**src/rtl/mem_access_stage.sv**
```systemverilog
// Memory-access pipeline stage: turns execute results into data-memory requests
// and produces a one-cycle writeback pulse with error status.
module mem_access_stage #(
    parameter  int unsigned TIMEOUT_CYCLES = 255,
    localparam int unsigned XLEN           = 64,
    localparam int unsigned AW             = 32,
    localparam int unsigned DW             = 32,
    localparam int unsigned RW             = 5,
    localparam int unsigned EW             = 2
) (
    input  logic            clk,
    input  logic            reset,
    input  logic            in_valid,
    output logic            in_ready,
    input  logic [XLEN-1:0] alu_result,
    input  logic [DW-1:0]   store_data,
    input  logic            mem_read,
    input  logic            mem_write,
    input  logic            reg_write,
    input  logic [RW-1:0]   dest_reg,
    output logic            dmem_req,
    output logic            dmem_we,
    output logic [AW-1:0]   dmem_addr,
    output logic [DW-1:0]   dmem_wdata,
    input  logic            dmem_ack,
    input  logic [DW-1:0]   dmem_rdata,
    output logic            wb_valid,
    output logic            wb_en,
    output logic [RW-1:0]   wb_addr,
    output logic [DW-1:0]   wb_data,
    output logic [EW-1:0]   err
);

    localparam int unsigned CNT_W = 8;

    localparam logic [EW-1:0] ERR_NONE     = 2'b00;
    localparam logic [EW-1:0] ERR_MISALIGN = 2'b01;
    localparam logic [EW-1:0] ERR_TIMEOUT  = 2'b10;
    localparam logic [EW-1:0] ERR_ILLEGAL  = 2'b11;

    typedef enum logic {
        S_IDLE   = 1'b0,
        S_ACCESS = 1'b1
    } state_t;

    state_t          r_state;
    state_t          w_state_nxt;

    logic [CNT_W-1:0] r_cnt,       w_cnt_nxt;
    logic             r_req,       w_req_nxt;
    logic             r_we,        w_we_nxt;
    logic [AW-1:0]    r_addr,      w_addr_nxt;
    logic [DW-1:0]    r_wdata,     w_wdata_nxt;
    logic             r_is_load,   w_is_load_nxt;
    logic             r_reg_write, w_reg_write_nxt;
    logic [RW-1:0]    r_dest,      w_dest_nxt;
    logic             r_wb_valid,  w_wb_valid_nxt;
    logic             r_wb_en,     w_wb_en_nxt;
    logic [RW-1:0]    r_wb_addr,   w_wb_addr_nxt;
    logic [DW-1:0]    r_wb_data,   w_wb_data_nxt;
    logic [EW-1:0]    r_err,       w_err_nxt;

    logic             w_accept;
    logic             w_is_mem;
    logic             w_illegal;
    logic             w_misaligned;
    logic             w_start_access;
    logic [CNT_W-1:0] w_cnt_inc;
    logic             w_timeout;
    logic             w_unused_alu_hi;

    assign w_unused_alu_hi = ^alu_result[XLEN-1:AW];

    assign in_ready       = (r_state == S_IDLE);
    assign w_accept       = in_valid && (r_state == S_IDLE);
    assign w_is_mem       = mem_read || mem_write;
    assign w_illegal      = mem_read && mem_write;
    assign w_misaligned   = w_is_mem && (alu_result[1:0] != 2'b00);
    assign w_start_access = w_accept && w_is_mem && !w_illegal && !w_misaligned;
    assign w_cnt_inc      = r_cnt + CNT_W'(1);
    // An ack in the final wait cycle wins over the timeout.
    assign w_timeout      = (r_state == S_ACCESS) && !dmem_ack
                            && (w_cnt_inc == CNT_W'(TIMEOUT_CYCLES));

    always_ff @(posedge clk or negedge reset) begin
        if (!reset) begin
            r_state <= S_IDLE;
        end else begin
            r_state <= w_state_nxt;
        end
    end

    always_comb begin
        w_state_nxt = r_state;
        case (r_state)
            S_IDLE: begin
                if (w_start_access) begin
                    w_state_nxt = S_ACCESS;
                end
            end
            S_ACCESS: begin
                if (dmem_ack || w_timeout) begin
                    w_state_nxt = S_IDLE;
                end
            end
            default: w_state_nxt = S_IDLE;
        endcase
    end

    // Next values for the registered request, writeback and bookkeeping fields.
    always_comb begin
        w_cnt_nxt       = r_cnt;
        w_req_nxt       = r_req;
        w_we_nxt        = r_we;
        w_addr_nxt      = r_addr;
        w_wdata_nxt     = r_wdata;
        w_is_load_nxt   = r_is_load;
        w_reg_write_nxt = r_reg_write;
        w_dest_nxt      = r_dest;
        w_wb_valid_nxt  = 1'b0;
        w_wb_en_nxt     = 1'b0;
        w_wb_addr_nxt   = r_wb_addr;
        w_wb_data_nxt   = r_wb_data;
        w_err_nxt       = ERR_NONE;

        case (r_state)
            S_IDLE: begin
                if (w_accept) begin
                    w_dest_nxt      = dest_reg;
                    w_reg_write_nxt = reg_write;
                    w_is_load_nxt   = mem_read;
                    w_wb_addr_nxt   = dest_reg;
                    if (w_illegal) begin
                        w_wb_valid_nxt = 1'b1;
                        w_wb_data_nxt  = alu_result[AW-1:0];
                        w_err_nxt      = ERR_ILLEGAL;
                    end else if (w_misaligned) begin
                        w_wb_valid_nxt = 1'b1;
                        w_wb_data_nxt  = alu_result[AW-1:0];
                        w_err_nxt      = ERR_MISALIGN;
                    end else if (w_is_mem) begin
                        w_req_nxt   = 1'b1;
                        w_we_nxt    = mem_write;
                        w_addr_nxt  = alu_result[AW-1:0];
                        w_wdata_nxt = store_data;
                        w_cnt_nxt   = '0;
                    end else begin
                        w_wb_valid_nxt = 1'b1;
                        w_wb_en_nxt    = reg_write && (dest_reg != '0);
                        w_wb_data_nxt  = alu_result[AW-1:0];
                    end
                end
            end
            S_ACCESS: begin
                if (dmem_ack) begin
                    w_req_nxt      = 1'b0;
                    w_we_nxt       = 1'b0;
                    w_wb_valid_nxt = 1'b1;
                    w_wb_en_nxt    = r_is_load && r_reg_write && (r_dest != '0);
                    if (r_is_load) begin
                        w_wb_data_nxt = dmem_rdata;
                    end
                end else if (w_timeout) begin
                    w_req_nxt      = 1'b0;
                    w_we_nxt       = 1'b0;
                    w_wb_valid_nxt = 1'b1;
                    w_err_nxt      = ERR_TIMEOUT;
                end else begin
                    w_cnt_nxt = w_cnt_inc;
                end
            end
            default: begin
                w_req_nxt = 1'b0;
                w_we_nxt  = 1'b0;
            end
        endcase
    end

    always_ff @(posedge clk or negedge reset) begin
        if (!reset) begin
            r_cnt       <= '0;
            r_req       <= 1'b0;
            r_we        <= 1'b0;
            r_addr      <= '0;
            r_wdata     <= '0;
            r_is_load   <= 1'b0;
            r_reg_write <= 1'b0;
            r_dest      <= '0;
            r_wb_valid  <= 1'b0;
            r_wb_en     <= 1'b0;
            r_wb_addr   <= '0;
            r_wb_data   <= '0;
            r_err       <= ERR_NONE;
        end else begin
            r_cnt       <= w_cnt_nxt;
            r_req       <= w_req_nxt;
            r_we        <= w_we_nxt;
            r_addr      <= w_addr_nxt;
            r_wdata     <= w_wdata_nxt;
            r_is_load   <= w_is_load_nxt;
            r_reg_write <= w_reg_write_nxt;
            r_dest      <= w_dest_nxt;
            r_wb_valid  <= w_wb_valid_nxt;
            r_wb_en     <= w_wb_en_nxt;
            r_wb_addr   <= w_wb_addr_nxt;
            r_wb_data   <= w_wb_data_nxt;
            r_err       <= w_err_nxt;
        end
    end

    assign dmem_req   = r_req;
    assign dmem_we    = r_we;
    assign dmem_addr  = r_addr;
    assign dmem_wdata = r_wdata;
    assign wb_valid   = r_wb_valid;
    assign wb_en      = r_wb_en;
    assign wb_addr    = r_wb_addr;
    assign wb_data    = r_wb_data;
    assign err        = r_err;

endmodule

```
**config.mk**
```make
export PLATFORM = ihp-sg13g2
export DESIGN_NAME = mem_access_stage
export DESIGN_NICKNAME = d
export VERILOG_FILES = /design/src/rtl/mem_access_stage.sv
export SDC_FILE = /design/constraint.sdc
export NUM_CORES = 1
export LEC_CHECK = 0
export ABC_AREA = 1
export BUFFER_PORTS_ARGS = -buffer_cell sg13g2_buf_2
export CORE_MARGIN = 20
export CORE_UTILIZATION = 38
export CTS_CLUSTER_DIAMETER = 100
export DETAILED_ROUTE_END_ITERATION = 7
export PLACE_DENSITY = 0.76
export SETUP_SLACK_MARGIN = 0.15
export SLEW_MARGIN = 30
export SYNTH_ARGS = -nofsm -noshare
export SYNTH_HDL_FRONTEND = slang
export SYNTH_SLANG_ARGS = --single-unit
```
**constraint.sdc**
```tcl
create_clock -name clk -period 1.5 [get_ports clk]
set_input_delay 0.075 -clock clk [delete_from_list [all_inputs] [get_ports clk]]
set_output_delay 0.075 -clock clk [all_outputs]
set_load 0.005 [all_outputs]
```
==> metrics.md, run 1 <==
| Metric | Value |
|---|---|
| Outcome | finished with violations |
| Violated checks | fanout limit |
| Synthesized flop and latch total | approximately 120 |
| Leading area contributor after synthesis | dfrbpq_1 |
| Routed vias | 4808 |
| Slowest CP cell | dfrbpq_2 |
| Nets | a little over 1000 |
| Diodes inserted | 0 |
| Final worst-path cycle share | 0.824 |
| Layout area overhead | 57.4% |
| Synth warn | 1 |
| Iter 0 DRT Violations | approximately 210 |
| Reg2reg start | r_state |
| Slew Viols, Final | 0 |
| H-tree levels | 5 |
| Top cell type's share of synthesized area | 0.614 |
| Antenna-violating nets left | 0 |
| Crit Path Max Fanout | 8 |
| Initial Utilization | 0.396 |
| Synth top area cells | dfrbpq_1, mux2_1, nand2_1, o21ai_1, inv_1 |
| Worst skew pair latency | 360 ps |
| TNS Setup | 0 ps |
| Core Region | 23700 µm² |
| GPL Wtd Cong | about 0.59 |
| Hold crit path type | in -> reg |
| Crit-path leading delay family | buffers and inverters |
| Setup violators final | 0 |
| Clock slew at reported path FFs | 20 ps |
| Final WL | around 26 mm |
| Mapped Avg Cell Area | roughly 20 µm² |
| Max_cap viols | 0 |
| Final min period | around 1200 ps |
| First-pass GRT wire length | around 38 mm |
| Worst Path Required | 1740 ps |
| Via density | between 5 and 6 |
| Worst Tran Pin Value | ~230 ps |
| Skew final | 5.78 ps |
| Max-fanout violation count | 1 |
| CTS sink count | 118 |
| Relative slew margins | 0.908 |
| Layout cell share with drive strength beyond 1 | 0.349 |
| Setup crit end kind | flop |
| Max clock buf depth | 3 |
| Prevailing post-synth register cell | dfrbpq_1 |
| Die area | slightly below 40000 µm² |
| Vias in the first global route | 5032 |
| CP startpoint kind | flop |
| TritonCTS Buffers | 49 |
| Max Freq | approximately 810 MHz |
| Crit path DAT | 1470 ps |
| Critical path class | reg -> reg |
| Metal2 usage | 0.233 |
| Peak supply drop | 16.6 mV |
| Max incr delay on CP | 210 ps |
| RSZ-0062 raised after global routing | no |
| DP Area | 11500 µm² |
| Total GRT Usage | 0.0892 |
| Tapcell count | 0 |
| Footprint of the multi-input gates | 3080 µm² |
| Mapped Area | approximately 9400 µm² |
| Num rows | 40 |
| Post-route cell area | about 15000 µm² |
| Grt total ovfl | 0 |
| IO Count | 248 |
| Final HPWL from detailed placement | around 18 mm |
| Die Y | around 200 µm |
| Layout filler cell count | 1088 |
| CTS tree | built |
| Drt first pass iters | 4 |
| Die X | 197 µm |
| Final Hold Fails | 0 |
| Pleak | 715 nW |
| Hold path start | dmem_rdata[5] |
| P per Cell Area | 948 nW/µm² |
| Storage cell area | 5780 µm² |
| Worst path bufs/invs | 4 |
| Metal3 usage | 0.133 |
| Pin count of the biggest net entering global routing | 17 |
| Root buf cell | buf_8 |
| Commonest cells in the synthesized netlist | dfrbpq_1, nand2_1, mux2_1 |
| Drt drc | 0 |
| WL/cell | 29.6 µm |
| Synth Instances | 470 |
| Initial antenna violation count | 0 |
| Critical path launch point | r_state |
| Unique masters post-synth | 24 |
| Critical-path cell list | buf_1 -> buf_2 -> buf_2 -> buf_1 -> nand2_1 -> o21ai_1 -> mux2_1 |
| Metal4 Usage GRT | 0.00274 |
| Seq/Total Area, Yosys | 0.614 |
| Syn_nets | 610 |
| Port bufs | 215 |
| Most common cell in the netlist | dfrbpq_1 |
| GRT Max-Usage Layer | Metal2 |
==> worst paths after layout <==
kind,end,slack [ps],depth (start not counted)
min in group asynchronous,r_cnt[7],350,2
max in group asynchronous,dmem_addr[7],630,4
hold / removal,wb_data[5],30,4
hold reg to reg,dmem_addr[1],270,1
setup / recovery,wb_data[2],260,7
setup reg to reg,wb_data[2],260,7
==> kinds of logic after synthesis <==
kind of cell	Yosys count	share of synthesized area
simple gates	141	0.124
flops	118	0.614
buf+inv	72	0.0596
mux	69	0.133
compound gates	68	0.0658
xor+xnor	2	0.00309
==> layer usage <==
metal   up-vias  routed length [µm]
Metal3      131               10900
Metal5        -                   3
Metal2     2206               14300
Metal1     2469                   -
Metal4        2                 967
==> sequential cells by signal (all words and copies together), names as in the netlist <==
register	cells
r_cnt	8
dmem_we	1
err	2
dmem_wdata	32
r_reg_write	1
wb_data	32
r_is_load	1
wb_valid	1
dmem_req	1
wb_en	1
wb_addr	5
r_state	1
dmem_addr	32
==> final cells by class <==
type	count	share of cell area
clock buffers	49	0.102
clock inverters	10	0.00368
inverters	44	0.0163
multi-input cells	280	0.208
flip-flops and latches	118	0.391
repair buffers	382	0.280
==> worst register-to-register path, stage delays in order, from the launching register on <==
cell and delay, ps:
dfrbpq_2 210, buf_1 120, buf_2 150, buf_2 160, buf_1 180, nand2_1 80
o21ai_1 70, mux2_1 140
==> per-stage QoR <==
stage / util / hold slack [ps] / instances / power, W / worst slack (ps)
floorplan: - / 172 / 470 / 0.00790 / 308
global placement: 0.485 / 265 / 717 / 0.00930 / 183
detailed placement: 0.485 / 263 / 717 / 0.00937 / 127
CTS: 0.621 / 1.29 / 878 / 0.0140 / 156
global route: 0.624 / 26.8 / 883 / 0.0146 / 152
finish: 0.624 / 29.8 / 883 / 0.0140 / 264
==> report_power, final <==
group	switching [W]	total, W	internal (W)
registers	0.000475	0.00652	0.00605
clock network	0.00123	0.00441	0.00317
logic	0.00137	0.00310	0.00173
total	0.00308	0.0140	0.0110
==> layout by cell type (no fill, tap or decap), drive strengths merged <==
cell and n:
a21oi 3, a22oi 1, buf 330, dfrbpq 118, dlygate4sd3 101, inv 54
mux2 69, nand2 98, nand2b 6, nand3 11, nand4 5, nor2 8
nor2b 9, nor3 3, nor4 1, o21ai 64, xnor2 1, xor2 1
==> timing repair <==
item / CTS / global route
endpoints found under the hold margin: 103 / 0
gates resized for setup: 1 / 14
hold buffers: 101 / 0
setup endpoints to repair: 6 / 38
setup buffers: 1 / 5
pin swaps: 0 / 2
(Power assumes the default switching activity.)
==> inputs of run 2 (changes only) <==
==> constraint.sdc (replaced) <==
create_clock -name clk -period 1.3 [get_ports clk]
set_input_delay 0.065 -clock clk [delete_from_list [all_inputs] [get_ports clk]]
set_output_delay 0.065 -clock clk [all_outputs]
set_load 0.005 [all_outputs]
==> run 2 against run 1 <==
- the run still ends with fanout limit unresolved
- hold slack worse by 8.0 ps
- setup slack worse by 230 ps
- maximum frequency is 2.5% lower
- non-clock buffer count is 33 higher
- critical endpoint is now r_cnt[3]
- largest power group unchanged
- highest routed layer is now Metal4
==> metrics.md, run 2 (same netlist as run 1, synthesis figures left out) <==
| Metric | Value |
|---|---|
| Setup crit end kind | flop |
| P per Cell Area | 1080 nW/µm² (+14%) |
| RSZ-0062 raised after global routing | yes |
| Nets | 1048 (+3.3%) |
| Layout cell share with drive strength beyond 1 | 0.354 (+0.00490) |
| Final min period | 1270 ps (+32.0 ps) |
| Sw power | 0.00360 W (+17%) |
| Footprint of the multi-input gates | 3100 µm² (+0.59%) |
| Vias in the first global route | 5040 (+0.16%) |
| Pleak | 701 nW (-1.9%) |
| Port bufs | 215 (unchanged) |
| Final WL | 27.2 mm (+4.0%) |
| Most Frequent Cell on Critical Path | buf_1 |
| Hold crit path type | in -> reg |
| Initial antenna violation count | 0 (unchanged) |
| Worst skew pair latency | 380 ps (+20 ps) |
| Combinational share of power | 0.228 (+0.007) |
| Total GRT Usage | 0.0911 (+0.00195) |
| Slowest CP cell | dfrbpq_2 |
| Antenna-violating nets left | 0 (unchanged) |
| R2R Setup Slk | 30 ps (-230 ps) |
| Skew final | 16.7 ps (+11.0 ps) |
| Worst Tran Pin Value | 237 ps (+5.28 ps) |
| Max_cap viols | 0 (unchanged) |
| Crit Path Max Fanout | 6 (-2) |
| Routed vias | 4967 (+3.3%) |
| Setup violators final | 0 (unchanged) |
| Flop pwr share | 0.461 (-0.004) |
| Final worst-path cycle share | 0.975 (+0.151) |
| CTS tree | built |
| Worst Path Required | 1550 ps (-190 ps) |
| Clock slew at reported path FFs | 20 ps (about the same) |
| Core Region | 23700 µm² (unchanged) |
| Outcome | finished with violations |
| WP depth | 14 (+7) |
| Sw frac | 0.220 (+0.000860) |
| Die area | 38900 µm² (unchanged) |
| First-pass GRT wire length | 39.1 mm (+1.9%) |
| Tapcell count | 0 (unchanged) |
| Max Freq | 789 MHz (-2.5%) |
| Commonest cells after routing, fill and taps aside | buf_2, dfrbpq_1, dlygate4sd3_1 |
| CP startpoint kind | flop |
| Drt drc | 0 (unchanged) |
| Initial Utilization | 0.396 (unchanged) |
| Max incr delay on CP | 210 ps (about the same) |
| Hold depth | 5 (+1) |
| TritonCTS Buffers | 49 (unchanged) |
| Drt first pass iters | 4 (unchanged) |
| IO Count | 248 (unchanged) |
| WL/cell | 29.7 µm (+0.28%) |
| Critical path class | reg -> reg |
| Grt total ovfl | 0 (unchanged) |
| Layout filler cell count | 1072 (-1.5%) |
| Root buf cell | buf_8 |
| Worst r2r path cells | 14 (+7) |
| Pin count of the biggest net entering global routing | 17 (unchanged) |
| GPL Wtd Cong | 0.596 (+1.3%) |
| Die Y | 197 µm (unchanged) |
| Relative slew margins | 0.905 (-0.00211) |
| Clock network power share | 0.311 (-0.003) |
| Slew Viols, Final | 0 (unchanged) |
| Layout area overhead | 61.6% |
| Metal2 WL | 15.1 mm (+5.5%) |
| Iter 0 DRT Violations | 251 (+21%) |
| Die X | 197 µm (unchanged) |
| Diodes inserted | 0 (unchanged) |
| CTS sink count | 118 (unchanged) |
| Critical-path cell list | nand2_2 -> nor2b_2 -> nand2_2 -> buf_1 -> buf_1 -> buf_1 -> buf_1 -> buf_1 -> buf_1 -> buf_1 -> buf_1 -> buf_1 -> nand4_1 -> nand2_2 |
| H-tree levels | 5 (unchanged) |
| Violated checks | fanout limit |
| Layout Utilization | 0.641 (+0.0166) |
| Max clock buf depth | 3 (unchanged) |
| Min Hold Slack | 21.9 ps (-7.98 ps) |
| Num rows | 40 (unchanged) |
| Final Hold Fails | 0 (unchanged) |
| Via density | 5.42 (-0.41%) |
| Max-fanout violation count | 1 (unchanged) |
| Wire length on Metal4 | 887 µm (-8.3%) |
| Most common cell after layout, fill and taps aside | buf_2 |
| Metal3 WL | 11.2 mm (+3.3%) |
| Crit-path leading delay family | buffers and inverters |
| Crit path DAT | 1510 ps (+40 ps) |
| Cell Int Power | 0.0128 W (+16%) |
| Final HPWL from detailed placement | 17.7 mm (about the same) |
| Worst path bufs/invs | 9 (+5) |
| Storage cell area | 5790 µm² (about the same) |
| Peak supply drop | 9.72 mV (-41%) |
## run 2: changes by cell type in the layout (fill, tap and decap cells not counted), sizes merged
cell	delta
buf	+28
dlygate4sd3	+5
## run 2: per-layer routing
layer / up-vias / share of wire / global-route usage
Metal5: - / 0 / 0
Metal3: 122 / 0.41 / 0.134
Metal1: 2535 / - / -
Metal4: 0 / 0.033 / 0.00491
Metal2: 2310 / 0.55 / 0.239
## run 2: power groups by stage
stage	clock [W]	combinational, W	sequential, W
4_1_cts	0.00511	0.00359	0.00750
5_1_grt	0.00532	0.00405	0.00763
6_report	0.00509	0.00373	0.00753
2_1_floorplan	0	0.00167	0.00745
3_5_place_dp	0	0.00334	0.00751
3_3_place_gp	0	0.00329	0.00748
## run 2: per-stage QoR
stage	setup slack, ps	cell area, µm²	setup TNS, ps	std cells	total power, W
after floorplan	153	9410	0	470	0.00912
after global placement	59.9	11600	0	726	0.0108
after detailed placement	15.3	11600	0	726	0.0109
after CTS	147	15000	0	899	0.0162
after global routing	-38.7	15200	-73.6	916	0.0170
final	32.3	15200	0	916	0.0164
## run 2: worst paths after layout
check | end | startpoint
hold / removal | err[0] | mem_read
min in group asynchronous | wb_addr[3] | reset
setup / recovery | r_cnt[3] | r_cnt[0]
max in group asynchronous | dmem_wdata[19] | reset
hold reg to reg | dmem_addr[0] | dmem_addr[0]
setup reg to reg | r_cnt[3] | r_cnt[0]
## run 2: timing repair
action / CTS / global route
hold buffers: 106 / 0
hold endpoints to repair: 108 / 0
endpoints found under the setup margin: 33 / 29
resized for setup: 9 / 20
setup buffers: 8 / 17
pin swaps: 1 / 8
## run 2: worst min-delay path, cell delays in order
cell,delay [ps]
buf_2,60
nand2_1,40
nand3_1,90
inv_1,50
nor3_1,30
## run 2: layout make-up
type                            count  share of cell area
Sequential cell                   118               0.381
Timing Repair Buffer              415               0.297
Multi-Input combinational cell    280               0.204
Clock buffer                       49              0.0989
Inverter                           44              0.0161
Clock inverter                     10             0.00358
